<file path="src/rtl/mem_port_arbiter_pkg.sv">
// rtl/mem_port_arbiter_pkg.sv - shared encodings and defaults for the memory port arbiter
package mem_port_arbiter_pkg;

    localparam int DEFAULT_WIDTH      = 32;
    localparam int DEFAULT_LINE_WORDS = 4;

    typedef enum logic [1:0] {
        ST_IDLE   = 2'd0,
        ST_D_XFER = 2'd1,
        ST_I_XFER = 2'd2
    } state_e;

    typedef enum logic {
        GRANT_DATA  = 1'b0,
        GRANT_INSTR = 1'b1
    } grant_e;

endpackage

</file>
<file path="src/rtl/mem_port_arbiter_burst_counter.sv">
// rtl/mem_port_arbiter_burst_counter.sv - wrap-around beat counter with clear, increment and last flag
module burst_counter #(
    parameter int N = 4
) (
    input  logic                 clk,
    input  logic                 reset_n,
    input  logic                 clr,
    input  logic                 inc,
    output logic [$clog2(N)-1:0] count,
    output logic                 last
);

    localparam int CW = $clog2(N);

    logic [CW-1:0] count_q;
    logic [CW-1:0] count_d;

    always_comb begin
        count_d = count_q;
        if (clr) begin
            count_d = '0;
        end else if (inc) begin
            count_d = last ? '0 : count_q + 1'b1;
        end
    end

    always_ff @(posedge clk or negedge reset_n) begin
        if (!reset_n) begin
            count_q <= '0;
        end else begin
            count_q <= count_d;
        end
    end

    assign count = count_q;
    assign last  = (count_q == CW'(N - 1));

endmodule

</file>
<file path="src/rtl/mem_port_arbiter.sv">
// rtl/mem_port_arbiter.sv - arbitrates data accesses and instruction line refills onto one memory port
module mem_port_arbiter
    import mem_port_arbiter_pkg::*;
#(
    parameter int WIDTH      = DEFAULT_WIDTH,
    parameter int LINE_WORDS = DEFAULT_LINE_WORDS
) (
    input  logic                          clk,
    input  logic                          reset_n,
    input  logic                          i_req,
    input  logic [WIDTH-1:0]              i_addr,
    output logic                          i_rvalid,
    output logic [WIDTH-1:0]              i_rdata,
    output logic [$clog2(LINE_WORDS)-1:0] i_beat,
    output logic                          i_done,
    input  logic                          d_req,
    input  logic                          d_we,
    input  logic [WIDTH-1:0]              d_addr,
    input  logic [WIDTH-1:0]              d_wdata,
    output logic [WIDTH-1:0]              d_rdata,
    output logic                          d_done,
    output logic                          mem_valid,
    output logic                          mem_we,
    output logic [WIDTH-1:0]              mem_addr,
    output logic [WIDTH-1:0]              mem_wdata,
    input  logic                          mem_ready,
    input  logic [WIDTH-1:0]              mem_rdata,
    output logic                          busy
);

    localparam int BW = $clog2(LINE_WORDS);

    state_e            state_q, state_d;
    grant_e            last_grant_q, last_grant_d;
    logic [WIDTH-1:0]  addr_q, addr_d;
    logic              we_q, we_d;
    logic [WIDTH-1:0]  wdata_q, wdata_d;
    logic              mem_valid_q, mem_valid_d;
    logic              d_done_q, d_done_d;
    logic [WIDTH-1:0]  d_rdata_q, d_rdata_d;
    logic              i_rvalid_q, i_rvalid_d;
    logic [WIDTH-1:0]  i_rdata_q, i_rdata_d;
    logic [BW-1:0]     i_beat_q, i_beat_d;
    logic              i_done_q, i_done_d;

    logic              d_elig, i_elig;
    logic [BW-1:0]     beat;
    logic              beat_last;
    logic              beat_inc;
    logic              beat_clr;

    assign beat_inc = (state_q == ST_I_XFER) && mem_ready;
    assign beat_clr = (state_q == ST_IDLE);

    burst_counter #(
        .N (LINE_WORDS)
    ) u_burst_counter (
        .clk     (clk),
        .reset_n (reset_n),
        .clr     (beat_clr),
        .inc     (beat_inc),
        .count   (beat),
        .last    (beat_last)
    );

    always_ff @(posedge clk or negedge reset_n) begin
        if (!reset_n) begin
            state_q <= ST_IDLE;
        end else begin
            state_q <= state_d;
        end
    end

    // A requester whose done pulse is showing has already been served this round.
    assign d_elig = d_req && !d_done_q;
    assign i_elig = i_req && !i_done_q;

    always_comb begin
        state_d = state_q;
        case (state_q)
            ST_IDLE: begin
                if (d_elig && (!i_elig || last_grant_q == GRANT_INSTR)) begin
                    state_d = ST_D_XFER;
                end else if (i_elig) begin
                    state_d = ST_I_XFER;
                end
            end
            ST_D_XFER: if (mem_ready) state_d = ST_IDLE;
            ST_I_XFER: if (mem_ready && beat_last) state_d = ST_IDLE;
            default:   state_d = ST_IDLE;
        endcase
    end

    always_comb begin
        last_grant_d = last_grant_q;
        addr_d       = addr_q;
        we_d         = we_q;
        wdata_d      = wdata_q;
        if (state_q == ST_IDLE && state_d == ST_D_XFER) begin
            last_grant_d = GRANT_DATA;
            addr_d       = d_addr;
            we_d         = d_we;
            wdata_d      = d_wdata;
        end else if (state_q == ST_IDLE && state_d == ST_I_XFER) begin
            last_grant_d = GRANT_INSTR;
            addr_d       = i_addr;
            we_d         = 1'b0;
            wdata_d      = '0;
        end

        mem_valid_d = (state_d != ST_IDLE);
        d_done_d    = (state_q == ST_D_XFER) && mem_ready;
        d_rdata_d   = (d_done_d && !we_q) ? mem_rdata : d_rdata_q;
        i_rvalid_d  = beat_inc;
        i_rdata_d   = beat_inc ? mem_rdata : i_rdata_q;
        i_beat_d    = beat_inc ? beat : i_beat_q;
        i_done_d    = beat_inc && beat_last;
    end

    always_ff @(posedge clk or negedge reset_n) begin
        if (!reset_n) begin
            last_grant_q <= GRANT_INSTR;
            addr_q       <= '0;
            we_q         <= 1'b0;
            wdata_q      <= '0;
            mem_valid_q  <= 1'b0;
            d_done_q     <= 1'b0;
            d_rdata_q    <= '0;
            i_rvalid_q   <= 1'b0;
            i_rdata_q    <= '0;
            i_beat_q     <= '0;
            i_done_q     <= 1'b0;
        end else begin
            last_grant_q <= last_grant_d;
            addr_q       <= addr_d;
            we_q         <= we_d;
            wdata_q      <= wdata_d;
            mem_valid_q  <= mem_valid_d;
            d_done_q     <= d_done_d;
            d_rdata_q    <= d_rdata_d;
            i_rvalid_q   <= i_rvalid_d;
            i_rdata_q    <= i_rdata_d;
            i_beat_q     <= i_beat_d;
            i_done_q     <= i_done_d;
        end
    end

    // Port fields decode from latched registers only, so they cannot move during a stall.
    always_comb begin
        mem_addr  = '0;
        mem_we    = 1'b0;
        mem_wdata = '0;
        case (state_q)
            ST_D_XFER: begin
                mem_addr  = addr_q;
                mem_we    = we_q;
                mem_wdata = wdata_q;
            end
            ST_I_XFER: begin
                mem_addr = addr_q + {{(WIDTH-BW){1'b0}}, beat};
            end
            default: ;
        endcase
    end

    assign mem_valid = mem_valid_q;
    assign busy      = (state_q != ST_IDLE);
    assign d_done    = d_done_q;
    assign d_rdata   = d_rdata_q;
    assign i_rvalid  = i_rvalid_q;
    assign i_rdata   = i_rdata_q;
    assign i_beat    = i_beat_q;
    assign i_done    = i_done_q;

endmodule

</file>
<file path="config.mk">
export PLATFORM = asap7
export DESIGN_NAME = mem_port_arbiter
export DESIGN_NICKNAME = d
export VERILOG_FILES = /design/src/rtl/mem_port_arbiter_pkg.sv /design/src/rtl/mem_port_arbiter_burst_counter.sv /design/src/rtl/mem_port_arbiter.sv
export SDC_FILE = /design/constraint.sdc
export NUM_CORES = 1
export LEC_CHECK = 0
export BUFFER_PORTS_ARGS = -buffer_cell BUFx2_ASAP7_75t_R
export CORE_MARGIN = 2
export CORE_UTILIZATION = 46
export CORNER = BC
export DETAILED_ROUTE_END_ITERATION = 8
export PLACE_DENSITY = 0.81
export SLEW_MARGIN = 20
export SYNTH_ARGS = -nofsm -noshare
export SYNTH_HDL_FRONTEND = slang
export SYNTH_SLANG_ARGS = --single-unit
</file>
<file path="constraint.sdc">
# times in ps, capacitances in fF
create_clock -name clk -period 310 [get_ports clk]
set_clock_uncertainty 5 [all_clocks]
set_input_delay 31 -clock clk [delete_from_list [all_inputs] [get_ports clk]]
set_output_delay 31 -clock clk [all_outputs]
set_load 0.5 [all_outputs]
</file>
# --- Word-level counts from Yosys, hierarchy flattened ---
# Cells that the tools add are included.
op_classes:
  n_addsub: 2
  eq_ne: 5
  mux: 19
  reduce_logical: 20
op_table:
  columns: ["operator", "count"]
  rows:
  - ["2-to-1 mux 32 bit", 5]
  - ["case mux 32 bit (2 select lines)", 1]
  - ["adder 32 x 2 -> 32 bit", 1]
  - ["2-to-1 mux 2 bit", 7]
  - ["logical AND 1 bit", 10]
  - ["nonzero test 2 bit", 4]
  - ["equality test 2 bit, second input constant", 3]
  - ["case mux 2 bit (3 select lines)", 1]
  - ["2-to-1 mux 1 bit", 5]
  - ["equality test 2 x 1 -> 1 bit, second input constant", 2]
  - ["zero test 1 bit", 4]
  - ["adder 2 x 1 -> 2 bit, second input constant", 1]
  - ["zero test 2 bit", 1]
  - ["logical OR 1 bit", 1]
totals:
  register_bits: 140
  input_bits: 134
  out_inout_bits: 136
  elab_cells: 59

# --- Longest topological paths before layout ---
# Gate-level depths: netlist of run 1.
logic_depth:
  ltp_word: 11
  depth_mapped: 9
  ltp_nobuf: 7

# --- Cells and area by module ---
# A second synthesis of run 1 with hierarchy kept.
unflattened:
  cells_unflattened: 753
  area_unflattened_um2: 107.178
by_module_without_submodules:
  columns: ["module", "n_inst", "cells_per_inst", "area_each_um2", "seq_area_each_um2"]
  rows:
  - ["mem_port_arbiter", 1, 741, 105.588, 52.313]
  - ["burst_counter", 1, 12, 1.589, 0.758]

# --- Worst setup path after synthesis of run 1 ---
# OpenSTA, ideal clock, no wires.
synth_timing:
  kind: "reg2out"
  start: "reg u_burst_counter.count_q[1], in the netlist u_burst_counter.count[1]"
  end: "out mem_addr[24]"
  arrival_ps: 256.5
  t_required_ps: 274.0
  slack_ps: 17.5
  path_stages_with_launch: 9
  n_path_buf: 1
  path_cell_list: "DFFASRHQNx1 > INVx1 > FAx1 > OR3x1 > OR4x1 > BUFx6f > OR4x1 > XOR2x2 > AND2x2"
synth_between:
  elab_chain_len: 2
synth_rtl:
  columns: ["element", "line", "source"]
  rows:
  - ["from (decl)", "mem_port_arbiter_burst_counter.sv:15", "logic [CW-1:0] count_q;"]
  - ["from (signal assigned)", "mem_port_arbiter_burst_counter.sv:31", "count_q <= count_d;"]
  - ["adder 32 x 2 -> 32 bit", "mem_port_arbiter.sv:160", "mem_addr = addr_q + {{(WIDTH-BW){1'b0}}, beat};"]
  - ["case mux 32 bit (2 select lines)", "mem_port_arbiter.sv:153", "case (state_q)"]
  - ["to (decl)", "mem_port_arbiter.sv:24", "output logic [WIDTH-1:0] mem_addr,"]
# Every way passes these cells.

# --- Final worst setup path of run 1 ---
layout_timing:
  start: "reg u_burst_counter.count_q[1], in the netlist u_burst_counter.count[1]"
  end: "out mem_addr[18]"
# The elaborated chain is that of the path after synthesis.

==> metrics.txt, run 1 <==
# TYPE chip_impl_metric gauge
chip_impl_metric{name="io-pin-count",unit=""} 270
chip_impl_metric{name="finalNetCount",unit=""} 1561
chip_impl_metric{name="cellLeakagePower",unit="nW"} 80.7
chip_impl_metric{name="switching_share",unit=""} 0.361
chip_impl_metric{name="cpPeakStageDelay",unit="ps"} 46
chip_impl_metric{name="detailed_route_wl",unit="mm"} 3.29
chip_impl_metric{name="route.m4.wl",unit="um"} 560
chip_impl_info{name="synth.largest_area_cell",value="DFFASRHQNx1_ASAP7_75t_R"} 1
chip_impl_metric{name="combinationalPowerShare",unit=""} 0.527
chip_impl_info{name="timing.setup.critical_path_class",value="reg2out"} 1
chip_impl_metric{name="initial_utilization",unit=""} 0.470
chip_impl_info{name="violations_in_the_final_reports",value="setup timing"} 1
chip_impl_metric{name="htree_num_levels",unit=""} 4
chip_impl_metric{name="min_delay_path_depth",unit=""} 4
chip_impl_metric{name="post-route-period-util",unit=""} 1.10
chip_impl_metric{name="core",unit="um2"} 224
chip_impl_metric{name="path_clk_slew",unit="ps"} 13
chip_impl_metric{name="cell_internal_pwr",unit="mW"} 2.81
chip_impl_metric{name="hpwl",unit="mm"} 2.18
chip_impl_info{name="hold_path.class",value="in2reg"} 1
chip_impl_metric{name="vdd_ir_drop_max",unit="uV"} 7250
chip_impl_metric{name="buffer_ports.inserted",unit=""} 269
chip_impl_info{name="synth_top_cells_by_count",value="140 x DFFASRHQNx1_ASAP7_75t_R, 128 x INVx1_ASAP7_75t_R, 84 x AO21x1_ASAP7_75t_R"} 1
chip_impl_metric{name="drt-vias-per-instance",unit=""} 6.44
chip_impl_metric{name="antenna_violating_nets_post_route",unit=""} 0
chip_impl_info{name="yosysMostFrequentCell",value="DFFASRHQNx1_ASAP7_75t_R"} 1
chip_impl_metric{name="seq_power_share",unit=""} 0.323
chip_impl_metric{name="final_max_slew_viol_count",unit=""} 0
chip_impl_metric{name="cts.sink_count",unit=""} 140
chip_impl_info{name="timing.critical_path.to_type",value="primary output"} 1
chip_impl_metric{name="placement_rows",unit=""} 55
chip_impl_metric{name="worst-r2r-cell-count",unit=""} 8
chip_impl_metric{name="final_layout_size_suffix_gt1_frac",unit=""} 0.504
chip_impl_metric{name="timing_worst_slew_pin_value",unit="ps"} 141
chip_impl_info{name="dominantRegCellSynth",value="DFFASRHQNx1_ASAP7_75t_R"} 1
chip_impl_metric{name="critPathRequiredTime",unit="ps"} 274
chip_impl_metric{name="synth_seq_cells",unit=""} 140
chip_impl_metric{name="relSlewSlack",unit=""} 0.558
chip_impl_info{name="setup.worst_path.start_class",value="flip-flop"} 1
chip_impl_metric{name="fillCellCount",unit=""} 1042
chip_impl_info{name="outcome",value="complete, but fails checks"} 1
chip_impl_metric{name="grt_start_max_net_pins",unit=""} 49
chip_impl_metric{name="report.final.hold_viol_count",unit=""} 0
chip_impl_metric{name="die_width",unit="um"} 19.1
chip_impl_metric{name="clockBufferDepth",unit=""} 2
chip_impl_metric{name="p_per_area",unit="nW/um2"} 27500
chip_impl_info{name="cts_root_buffer",value="BUFx4_ASAP7_75t_R"} 1
chip_impl_info{name="path_cells",value="INVx2 > FAx1 > OR3x2 > OR4x2 > OR5x1 > XOR2x2 > AND2x2 > BUFx3"} 1
chip_impl_metric{name="insertion_delay",unit="ps"} 61
chip_impl_metric{name="tritoncts.num_buffers",unit=""} 17
chip_impl_info{name="grt_setup_unrepaired",value="yes"} 1
chip_impl_metric{name="worst_ep_arrival_time",unit="ps"} 306
chip_impl_metric{name="worst_hold_slack",unit="ps"} 2.01
chip_impl_metric{name="globalRoute.totalOverflow",unit=""} 0
chip_impl_metric{name="die_h",unit="um"} 19.1
chip_impl_metric{name="global_route_wire_length_before_repair",unit="mm"} 4.89
chip_impl_metric{name="first_global_vias",unit=""} 9107
chip_impl_metric{name="finalCriticalPeriod",unit="ps"} 342
chip_impl_metric{name="track_usage",unit=""} 0.103
chip_impl_metric{name="flow.area_growth_from_synthesis",unit="%"} 52.1
chip_impl_metric{name="ys_seq_area_frac",unit=""} 0.504
chip_impl_metric{name="dr.pass1.iters",unit=""} 4
chip_impl_metric{name="share_of_power_burned_in_the_clock_network",unit=""} 0.151
chip_impl_info{name="tritoncts",value="done"} 1
chip_impl_metric{name="finalWeightedCongestion",unit=""} 0.560
chip_impl_metric{name="crit_path_max_fanout",unit=""} 8
chip_impl_metric{name="m3_wirelength",unit="mm"} 1.52
chip_impl_metric{name="die_area",unit="um2"} 366
chip_impl_metric{name="m2_length",unit="mm"} 1.06
chip_impl_metric{name="synth_area",unit="um2"} 105
chip_impl_metric{name="synth_largest_type_area_fraction",unit=""} 0.504
chip_impl_metric{name="switching_power",unit="mW"} 1.59
chip_impl_info{name="cp_slowest_cell",value="DFFASRHQNx1_ASAP7_75t_R"} 1
chip_impl_metric{name="detailedRoute.firstIterationViolations",unit=""} 239
chip_impl_metric{name="netlist_instances",unit=""} 738
chip_impl_metric{name="max-cap-violations",unit=""} 0
chip_impl_metric{name="num_antenna_cells",unit=""} 0
chip_impl_metric{name="post-route-drc-count",unit=""} 0
chip_impl_info{name="area_contributors_post_synth",value="DFFASRHQNx1_ASAP7_75t_R 50%, AO21x1_ASAP7_75t_R 7.0%, NOR2x1_ASAP7_75t_R 6.8%"} 1
chip_impl_metric{name="finalSetupViolations",unit=""} 23
chip_impl_metric{name="fmax",unit="MHz"} 2920
chip_impl_metric{name="drt-wirelength-per-cell",unit="um"} 2.12
chip_impl_metric{name="synthArstFlopShare",unit=""} 1.00
chip_impl_metric{name="yosysWarnings",unit=""} 1
chip_impl_metric{name="report.power.total",unit="mW"} 4.40
chip_impl_metric{name="dp_slack",unit="ps"} 14.6
chip_impl_metric{name="worst_slack",unit="ps"} -32.4
chip_impl_metric{name="vias",unit=""} 9980
chip_impl_metric{name="syn_avg_cell_area",unit="um2"} 0.143
chip_impl_metric{name="tns",unit="ps"} -397
chip_impl_metric{name="synthDistinctLibCells",unit=""} 34
[logic make-up after synthesis]
group	Yosys count	share of synthesized area
flip-flops	140	0.504
AND/OR/NAND/NOR	228	0.197
XOR/XNOR	17	0.0263
buffers and inverters	179	0.0913
adder cells (fa/ha/maj)	1	0.00194
AO/OA/AOI/OAI	172	0.179
other	1	0.000416
[critical path: cells and delay by family (launching register included)]
family | cells | cell delay [ps]
simple gates | 4 | 129
buf+inv | 2 | 25
fa+ha+maj | 1 | 19
xor+xnor | 1 | 25
flops | 1 | 46
[state kept, by name, indices dropped and copies added (netlist names)]
signal	cells
i_beat	2
d_rdata	32
i_rdata	32
d_done	1
i_done	1
u_burst_counter.count	2
state_q	2
addr_q	32
wdata_q	32
we_q	1
i_rvalid	1
mem_valid	1
last_grant_q	1
[power groups by stage]
stage	sequential [mW]	combinational [mW]	clock (mW)
detailed placement	1.43	2.00	0
global route	1.44	2.42	0.689
floorplan	1.40	1.46	0
finish	1.42	2.32	0.663
global placement	1.43	1.98	0
CTS	1.41	2.27	0.669
[placed cells by master, fill, tap and decap left out, types with 13 or more instances in the layout]
| cell | count |
|---|---|
| AND2x2_ASAP7_75t_R | 18 |
| INVx1_ASAP7_75t_R | 125 |
| DFFASRHQNx1_ASAP7_75t_R | 140 |
| OR3x1_ASAP7_75t_R | 17 |
| OR2x2_ASAP7_75t_R | 22 |
| OA222x2_ASAP7_75t_R | 18 |
| TIEHIx1_ASAP7_75t_R | 140 |
| AND3x1_ASAP7_75t_R | 44 |
| OA21x2_ASAP7_75t_R | 23 |
| AO22x1_ASAP7_75t_R | 33 |
| AO21x1_ASAP7_75t_R | 84 |
| NOR2x1_ASAP7_75t_R | 82 |
| BUFx2_ASAP7_75t_R | 528 |
| OR4x1_ASAP7_75t_R | 13 |
| BUFx10_ASAP7_75t_R | 16 |
| BUFx6f_ASAP7_75t_R | 13 |
| BUFx3_ASAP7_75t_R | 40 |
[path summary, 6_finish.rpt]
path                                           from           end  slack, ps
max reg2reg                              state_q[0]    d_rdata[8]         56
max                        u_burst_counter.count[1]  mem_addr[18]        -32
min in group asynchronous                   reset_n     addr_q[2]          3
min                                   mem_rdata[19]   d_rdata[19]          2
max in group asynchronous                   reset_n    wdata_q[7]        219
min reg2reg                            last_grant_q  last_grant_q         35
[per-stage QoR]
step,cell area (um2),utilization,instances
2_1_floorplan,111,-,877
3_3_place_gp,132,0.591,1225
4_1_cts,158,0.705,1520
5_1_grt,160,0.716,1549
6_report,160,0.716,1549
3_5_place_dp,132,0.591,1225
[cell type report]
class | instances | area (um2) | share of cell area
Clock buffer | 19 | 3.62 | 0.0226
Timing Repair Buffer | 580 | 43.8 | 0.274
Sequential cell | 140 | 53.1 | 0.331
Tap cell | 110 | 3.21 | 0.0200
Tie cell | 140 | 6.12 | 0.0382
Clock inverter | 13 | 1.90 | 0.0118
Inverter | 129 | 5.70 | 0.0356
Multi-Input combinational cell | 418 | 42.7 | 0.267
[routing by layer]
metal  part of all wire  global-route usage  up-vias
M1                    -                   -     3666
M2                 0.32               0.221     5168
M3                 0.46               0.198      993
M4                 0.17              0.0557      153
M5                0.047              0.0329        0
M6                    0                   0        0
M7                    0                   0        -
[what timing repair did]
| item | CTS | global route |
|---|---|---|
| gates resized for setup | 31 | 9 |
| hold buffers | 254 | 26 |
| pin swaps | 23 | 8 |
| setup buffers | 9 | 3 |
| endpoints found under the setup margin | 25 | 26 |
| hold endpoints to repair | 180 | 33 |
Note: power is estimated with default switching activity, not from simulation.
==> run 2, diff against run 1 <==
--- a/config.mk
+++ b/config.mk
@@ -14,4 +14,6 @@
 export SLEW_MARGIN = 20
 export SYNTH_ARGS = -nofsm -noshare
 export SYNTH_HDL_FRONTEND = slang
+export SYNTH_HIERARCHICAL = 1
+export SYNTH_MINIMUM_KEEP_SIZE = 0
 export SYNTH_SLANG_ARGS = --single-unit
==> run 2 against run 1 <==
The flow still finishes with violations (setup timing). Utilization up 0.067 points. First-iteration DRC count up 74%. Cell count up 1.5%. Total power down 0.22%. Critical endpoint is now mem_addr[27]. Highest routed layer unchanged.
==> metrics.txt, run 2 <==
# TYPE chip_impl_metric gauge
chip_impl_metric{name="final_layout_size_suffix_gt1_frac",unit=""} 0.516
chip_impl_metric{name="syn_avg_cell_area",unit="um2"} 0.142
chip_impl_metric{name="timing_worst_slew_pin_value",unit="ps"} 119
chip_impl_metric{name="synth_largest_type_area_fraction",unit=""} 0.495
chip_impl_metric{name="hpwl",unit="mm"} 2.30
chip_impl_metric{name="dp_slack",unit="ps"} 21.1
chip_impl_metric{name="finalCriticalPeriod",unit="ps"} 337
chip_impl_metric{name="synth_seq_cells",unit=""} 140
chip_impl_metric{name="cell_internal_pwr",unit="mW"} 2.79
chip_impl_info{name="tritoncts",value="done"} 1
chip_impl_metric{name="die_width",unit="um"} 19.3
chip_impl_metric{name="core",unit="um2"} 225
chip_impl_metric{name="relSlewSlack",unit=""} 0.627
chip_impl_metric{name="die_area",unit="um2"} 371
chip_impl_info{name="grt_setup_unrepaired",value="yes"} 1
chip_impl_metric{name="drt-vias-per-instance",unit=""} 6.75
chip_impl_metric{name="report.final.hold_viol_count",unit=""} 0
chip_impl_metric{name="buffer_ports.inserted",unit=""} 269
chip_impl_info{name="outcome",value="complete, but fails checks"} 1
chip_impl_info{name="violations_in_the_final_reports",value="setup timing"} 1
chip_impl_metric{name="placement_rows",unit=""} 55
chip_impl_metric{name="m3_wirelength",unit="mm"} 1.63
chip_impl_metric{name="max-cap-violations",unit=""} 0
chip_impl_metric{name="synthDistinctLibCells",unit=""} 35
chip_impl_info{name="area_contributors_post_synth",value="DFFASRHQNx1_ASAP7_75t_R 50%, AO21x1_ASAP7_75t_R 6.0%, INVx1_ASAP7_75t_R 5.2%"} 1
chip_impl_metric{name="finalWeightedCongestion",unit=""} 0.596
chip_impl_metric{name="clockBufferDepth",unit=""} 2
chip_impl_metric{name="flow.area_growth_from_synthesis",unit="%"} 50.6
chip_impl_metric{name="io-pin-count",unit=""} 270
chip_impl_info{name="dominantRegCellSynth",value="DFFASRHQNx1_ASAP7_75t_R"} 1
chip_impl_info{name="hold_path.class",value="in2reg"} 1
chip_impl_metric{name="finalNetCount",unit=""} 1585
chip_impl_metric{name="seq_area",unit="um2"} 53.1
chip_impl_metric{name="seq_power_share",unit=""} 0.319
chip_impl_metric{name="fmax",unit="MHz"} 2960
chip_impl_info{name="cts_root_buffer",value="BUFx4_ASAP7_75t_R"} 1
chip_impl_metric{name="final_max_slew_viol_count",unit=""} 0
chip_impl_metric{name="cellLeakagePower",unit="nW"} 81.2
chip_impl_metric{name="detailedRoute.firstIterationViolations",unit=""} 417
chip_impl_info{name="setup.worst_path.start_class",value="flip-flop"} 1
chip_impl_info{name="synth.largest_area_cell",value="DFFASRHQNx1_ASAP7_75t_R"} 1
chip_impl_metric{name="global_route_wire_length_before_repair",unit="mm"} 5.17
chip_impl_metric{name="tritoncts.num_buffers",unit=""} 17
chip_impl_metric{name="vdd_ir_drop_max",unit="uV"} 8120
chip_impl_metric{name="combinationalPowerShare",unit=""} 0.533
chip_impl_metric{name="share_of_power_burned_in_the_clock_network",unit=""} 0.148
chip_impl_metric{name="die_h",unit="um"} 19.3
chip_impl_metric{name="critPathRequiredTime",unit="ps"} 274
chip_impl_metric{name="synth_area",unit="um2"} 107
chip_impl_metric{name="worst_ep_arrival_time",unit="ps"} 302
chip_impl_metric{name="netlist_instances",unit=""} 753
chip_impl_metric{name="ys_seq_area_frac",unit=""} 0.495
chip_impl_metric{name="htree_num_levels",unit=""} 4
chip_impl_metric{name="grt_start_max_net_pins",unit=""} 51
chip_impl_metric{name="layout.core_utilization",unit=""} 0.716
chip_impl_info{name="timing.critical_path.to_type",value="primary output"} 1
chip_impl_metric{name="switching_power",unit="mW"} 1.60
chip_impl_metric{name="finalSetupViolations",unit=""} 24
chip_impl_metric{name="yosysWarnings",unit=""} 33
chip_impl_info{name="layout_commonest_cell",value="BUFx2_ASAP7_75t_R"} 1
chip_impl_metric{name="crit_path_max_fanout",unit=""} 8
chip_impl_info{name="timing.setup.critical_path_class",value="reg2out"} 1
chip_impl_metric{name="detailed_route_wl",unit="mm"} 3.47
chip_impl_metric{name="post-route-drc-count",unit=""} 0
chip_impl_info{name="yosysMostFrequentCell",value="DFFASRHQNx1_ASAP7_75t_R"} 1
chip_impl_metric{name="drt-wirelength-per-cell",unit="um"} 2.21
chip_impl_metric{name="dr.pass1.iters",unit=""} 4
chip_impl_metric{name="synthArstFlopShare",unit=""} 1.00
chip_impl_metric{name="route.m4.wl",unit="um"} 610
chip_impl_metric{name="m2_length",unit="mm"} 1.05
chip_impl_metric{name="first_global_vias",unit=""} 9717
chip_impl_metric{name="worst_slack",unit="ps"} -27.5
chip_impl_info{name="synth_top_cells_by_count",value="140 x DFFASRHQNx1_ASAP7_75t_R, 127 x INVx1_ASAP7_75t_R, 73 x AO21x1_ASAP7_75t_R"} 1
chip_impl_metric{name="multi_input_area",unit="um2"} 43.9
chip_impl_info{name="mostFrequentLayoutCells",value="532 x BUFx2_ASAP7_75t_R, 140 x DFFASRHQNx1_ASAP7_75t_R, 140 x TIEHIx1_ASAP7_75t_R"} 1
chip_impl_metric{name="worst_hold_slack",unit="ps"} 1.53
chip_impl_metric{name="initial_utilization",unit=""} 0.476
chip_impl_metric{name="antenna_violating_nets_post_route",unit=""} 0
chip_impl_metric{name="post-route-period-util",unit=""} 1.09
chip_impl_metric{name="fillCellCount",unit=""} 1016
chip_impl_metric{name="insertion_delay",unit="ps"} 60
chip_impl_metric{name="cts.sink_count",unit=""} 140
chip_impl_metric{name="switching_share",unit=""} 0.365
chip_impl_metric{name="track_usage",unit=""} 0.108
chip_impl_metric{name="p_per_area",unit="nW/um2"} 27200
chip_impl_metric{name="vias",unit=""} 10600
chip_impl_metric{name="path_clk_slew",unit="ps"} 13
chip_impl_metric{name="globalRoute.totalOverflow",unit=""} 0
chip_impl_metric{name="num_antenna_cells",unit=""} 0
[run 2: path summary, 6_finish.rpt]
path | from | to | slack, ps | depth (start not counted)
min in group asynchronous | reset_n | wdata_q[21] | 10 | 4
setup / recovery | addr_q[0] | mem_addr[27] | -27 | 9
hold / removal | i_addr[6] | addr_q[6] | 2 | 4
hold reg to reg | last_grant_q | last_grant_q | 37 | 1
setup reg to reg | state_q[0] | d_rdata[29] | 46 | 8
max in group asynchronous | reset_n | last_grant_q | 230 | 4
[run 2: cells by family (layout without fill, tap and decap cells)]
kind of cell    after synthesis  in the layout  synth area share
other cells                   2            140          0.000816
fa+ha+maj                     2              2           0.00313
simple gates                226            226             0.192
flops                       140            140             0.495
xor+xnor                     16             16            0.0249
compound gates              180            180             0.187
buf+inv                     187            758            0.0970
[run 2: power by group through the flow]
stage	clock network, mW	registers, mW	logic [mW]
after global routing	0.674	1.42	2.44
after floorplan	0	1.35	1.51
after CTS	0.652	1.41	2.23
after detailed placement	0	1.42	1.98
after global placement	0	1.42	1.96
final	0.650	1.40	2.34
[run 2: layer usage]
| layer | part of all wire | vias to the layer above | global-route usage |
|---|---|---|---|
| M3 | 0.47 | 1092 | 0.211 |
| M2 | 0.30 | 5552 | 0.226 |
| M4 | 0.18 | 172 | 0.0579 |
| M7 | 0 | - | 0 |
| M5 | 0.054 | 0 | 0.0368 |
| M6 | 0 | 0 | 0 |
| M1 | - | 3799 | - |
[run 2: what timing repair did]
item / in CTS / in global routing
gates resized for setup: 30 / 3
gates cloned: 0 / 0
endpoints found under the hold margin: 160 / 31
setup buffers: 10 / 14
pin swaps: 27 / 14
hold buffers: 256 / 29
setup endpoints to repair: 24 / 25
[run 2: final cells by class]
cell class	count	share of cell area
timing repair buffer	597	0.277
clock buffer	22	0.0244
clock inverter	9	0.00479
multi-input combinational	424	0.272
tie	140	0.0379
inverter	130	0.0356
sequential	140	0.329
tap	110	0.0199
[run 2: critical path: stages (launching register included)]
cell and delay [ps]:
DFFASRHQNx1_ASAP7_75t_R 42, INVx1_ASAP7_75t_R 13, AND2x4_ASAP7_75t_R 16, FAx1_ASAP7_75t_R 19, OR3x2_ASAP7_75t_R 34, OR3x2_ASAP7_75t_R 35, OR4x1_ASAP7_75t_R 29, XOR2x2_ASAP7_75t_R 24
AND2x2_ASAP7_75t_R 14, BUFx3_ASAP7_75t_R 12
[run 2: metrics by stage]
stage	cell area, um2	TNS (ps)	power [mW]	instances
2_1_floorplan	113	0	2.86	891
3_3_place_gp	133	0	3.38	1233
3_5_place_dp	133	0	3.40	1233
4_1_cts	158	-450	4.30	1530
5_1_grt	161	-675	4.53	1572
6_report	161	-481	4.39	1572
==> run 3, diff against run 2 <==
--- a/config.mk
+++ b/config.mk
@@ -9,8 +9,10 @@
 export CORE_MARGIN = 2
 export CORE_UTILIZATION = 46
 export CORNER = BC
+export CTS_BUF_LIST = BUFx16f_ASAP7_75t_R
 export DETAILED_ROUTE_END_ITERATION = 8
 export PLACE_DENSITY = 0.81
+export RECOVER_POWER = 100
 export SLEW_MARGIN = 20
 export SYNTH_ARGS = -nofsm -noshare
 export SYNTH_HDL_FRONTEND = slang
==> run 3 against run 2 <==
The run still ends with setup timing unresolved. Non-clock buffer count fell by 181. Hold slack improved by 2.9 ps. Utilization fell by 5.4 points. Critical path depth did not move. Count of clock-buffer cells in the layout fell by 5. Critical path type unchanged. First-iteration DRC count rose by 0.96%. Wire length fell by 9.6%. Largest cell class unchanged. Cell count fell by 12%. Sequential power barely moved.
==> metrics.txt, run 3 (synthesized netlist as in run 2, its figures left out) <==
# TYPE chip_impl_metric gauge
chip_impl_metric{name="report.final.hold_viol_count",unit=""} 0
chip_impl_metric{name="flow.area_growth_from_synthesis",unit="%"} 39.3
chip_impl_metric{name="detailed_route_wl",unit="mm"} 3.14
chip_impl_metric{name="worst_slack",unit="ps"} -12.4
chip_impl_info{name="cp_slowest_cell",value="DFFASRHQNx1_ASAP7_75t_R"} 1
chip_impl_metric{name="cellLeakagePower",unit="nW"} 74.0
chip_impl_metric{name="core",unit="um2"} 225
chip_impl_info{name="timing.critical_path.to_type",value="primary output"} 1
chip_impl_metric{name="drt-wirelength-per-cell",unit="um"} 2.26
chip_impl_metric{name="worst-r2r-cell-count",unit=""} 7
chip_impl_metric{name="finalSetupViolations",unit=""} 17
chip_impl_info{name="worst_setup_path_endpoint",value="mem_addr[27]"} 1
chip_impl_metric{name="io-pin-count",unit=""} 270
chip_impl_info{name="setup.worst_path.start_class",value="flip-flop"} 1
chip_impl_metric{name="drt-vias-per-instance",unit=""} 6.84
chip_impl_metric{name="seq_area",unit="um2"} 53.1
chip_impl_metric{name="track_usage",unit=""} 0.0996
chip_impl_metric{name="min_delay_path_depth",unit=""} 3
chip_impl_metric{name="worst_ep_arrival_time",unit="ps"} 286
chip_impl_metric{name="finalNetCount",unit=""} 1404
chip_impl_metric{name="antenna_violating_nets_post_route",unit=""} 0
chip_impl_metric{name="buffer_ports.inserted",unit=""} 269
chip_impl_metric{name="final_max_slew_viol_count",unit=""} 0
chip_impl_metric{name="final_layout_size_suffix_gt1_frac",unit=""} 0.443
chip_impl_metric{name="multi_input_area",unit="um2"} 43.8
chip_impl_info{name="grt_setup_unrepaired",value="yes"} 1
chip_impl_metric{name="initial_utilization",unit=""} 0.476
chip_impl_info{name="regToRegStartpoint",value="state_q[0]"} 1
chip_impl_metric{name="first_global_vias",unit=""} 8826
chip_impl_metric{name="htree_num_levels",unit=""} 4
chip_impl_info{name="rr_endpoint",value="d_rdata[8]"} 1
chip_impl_info{name="outcome",value="complete, but fails checks"} 1
chip_impl_metric{name="insertion_delay",unit="ps"} 46
chip_impl_metric{name="timing.critical_path.buf_inv",unit=""} 2
chip_impl_metric{name="vias",unit=""} 9513
chip_impl_metric{name="max-cap-violations",unit=""} 0
chip_impl_metric{name="tritoncts.num_buffers",unit=""} 17
chip_impl_metric{name="num_antenna_cells",unit=""} 0
chip_impl_metric{name="finalCriticalPeriod",unit="ps"} 322
chip_impl_metric{name="post-route-period-util",unit=""} 1.04
chip_impl_metric{name="finalWeightedCongestion",unit=""} 0.596
chip_impl_metric{name="die_h",unit="um"} 19.3
chip_impl_metric{name="ff2ff_setup_slack",unit="ps"} 18
chip_impl_metric{name="globalRoute.totalOverflow",unit=""} 0
chip_impl_metric{name="dr.pass1.iters",unit=""} 4
chip_impl_info{name="critPathLaunch",value="addr_q[0]"} 1
chip_impl_metric{name="relSlewSlack",unit=""} 0.325
chip_impl_metric{name="cpPeakStageDelay",unit="ps"} 42
chip_impl_metric{name="timing_worst_slew_pin_value",unit="ps"} 216
chip_impl_metric{name="global_route_wire_length_before_repair",unit="mm"} 4.75
chip_impl_info{name="path_cells",value="INVx1 > AND2x4 > FAx1 > OR3x2 > OR3x2 > OR4x1 > XOR2x2 > AND2x2 > BUFx3"} 1
chip_impl_info{name="hold_path.class",value="in2reg"} 1
chip_impl_metric{name="critical_path_cell_count",unit=""} 9
chip_impl_metric{name="p_per_area",unit="nW/um2"} 29300
chip_impl_info{name="cts_root_buffer",value="BUFx16f_ASAP7_75t_R"} 1
chip_impl_metric{name="hpwl",unit="mm"} 2.30
chip_impl_metric{name="vdd_ir_drop_max",unit="uV"} 8860
chip_impl_metric{name="cts.sink_count",unit=""} 140
chip_impl_info{name="crit_family",value="simple AND/OR/NAND/NOR gates"} 1
chip_impl_metric{name="post-route-drc-count",unit=""} 0
chip_impl_info{name="violations_in_the_final_reports",value="setup timing"} 1
chip_impl_metric{name="fillCellCount",unit=""} 1138
chip_impl_metric{name="layout.core_utilization",unit=""} 0.663
chip_impl_info{name="timing.setup.critical_path_class",value="reg2out"} 1
chip_impl_info{name="crit_path_frequent_cell",value="OR3x2_ASAP7_75t_R"} 1
chip_impl_info{name="layout_commonest_cell",value="BUFx2_ASAP7_75t_R"} 1
chip_impl_info{name="tritoncts",value="done"} 1
chip_impl_metric{name="path_clk_slew",unit="ps"} 11
chip_impl_metric{name="die_width",unit="um"} 19.3
chip_impl_metric{name="critPathRequiredTime",unit="ps"} 274
chip_impl_metric{name="grt_start_max_net_pins",unit=""} 51
chip_impl_metric{name="fmax",unit="MHz"} 3100
chip_impl_metric{name="placement_rows",unit=""} 55
chip_impl_metric{name="crit_path_max_fanout",unit=""} 8
chip_impl_metric{name="detailedRoute.firstIterationViolations",unit=""} 421
chip_impl_info{name="mostFrequentLayoutCells",value="375 x BUFx2_ASAP7_75t_R, 140 x DFFASRHQNx1_ASAP7_75t_R, 140 x TIEHIx1_ASAP7_75t_R"} 1
chip_impl_metric{name="number_of_placed_instances_with_taps_included",unit=""} 1233
chip_impl_metric{name="die_area",unit="um2"} 371
chip_impl_metric{name="instances_no_fill",unit=""} 1391
chip_impl_metric{name="clockBufferDepth",unit=""} 2
[run 3: what timing repair did]
item                                   CTS  global route
setup endpoints to repair               22            22
setup buffers                            8             3
hold buffers                           117             0
endpoints found under the hold margin  126             0
resized for setup                       22             4
pin swaps                               20            19
[run 3: report_power, final]
part | internal, mW | switching, mW
logic | 1.13 | 0.975
registers | 1.15 | 0.264
clock network | 0.520 | 0.324
[run 3: worst min path at each step]
stage | from | to | slack [ps]
global placement | reset_n | addr_q[25] | 35
detailed placement | reset_n | addr_q[27] | 35
global route | i_addr[19] | addr_q[19] | 3
CTS | mem_ready | state_q[0] | 2
floorplan | reset_n | last_grant_q | 0.2
finish | d_wdata[9] | wdata_q[9] | 4
[run 3: tightest hold or removal path: stages]
cell                delay, ps
BUFx2_ASAP7_75t_R          10
BUFx2_ASAP7_75t_R          12
AO32x1_ASAP7_75t_R         15
[run 3: layout make-up]
| class | count | area share |
|---|---|---|
| well taps | 110 | 0.0215 |
| repair buffers | 416 | 0.207 |
| clock inverters | 14 | 0.00683 |
| clock buffers | 17 | 0.0365 |
| inverters | 130 | 0.0383 |
| flip-flops and latches | 140 | 0.355 |
| tie cells | 140 | 0.0410 |
| multi-input cells | 424 | 0.293 |
[run 3: through the flow]
| step | setup slack, ps | hold WS [ps] | power (mW) | cell area [um2] | TNS, ps |
|---|---|---|---|---|---|
| 3_5_place_dp | 21.1 | 35.1 | 3.40 | 133 | 0 |
| 2_1_floorplan | 22.0 | 0.208 | 2.86 | 113 | 0 |
| 4_1_cts | -12.1 | 2.00 | 4.36 | 149 | -119 |
| 5_1_grt | -18.9 | 2.90 | 4.52 | 149 | -250 |
| 6_report | -12.4 | 4.46 | 4.37 | 149 | -126 |
| 3_3_place_gp | 23.7 | 35.3 | 3.38 | 133 | 0 |
[run 3: routing by layer]
layer  track usage  vias up  routed length [um]
M4          0.0606      157                 550
M1               -     3436                   -
M6               0        0                   0
M2           0.212     4982                1020
M5          0.0372        0                 180
M7               0        -                   0
M3           0.183      938                1390
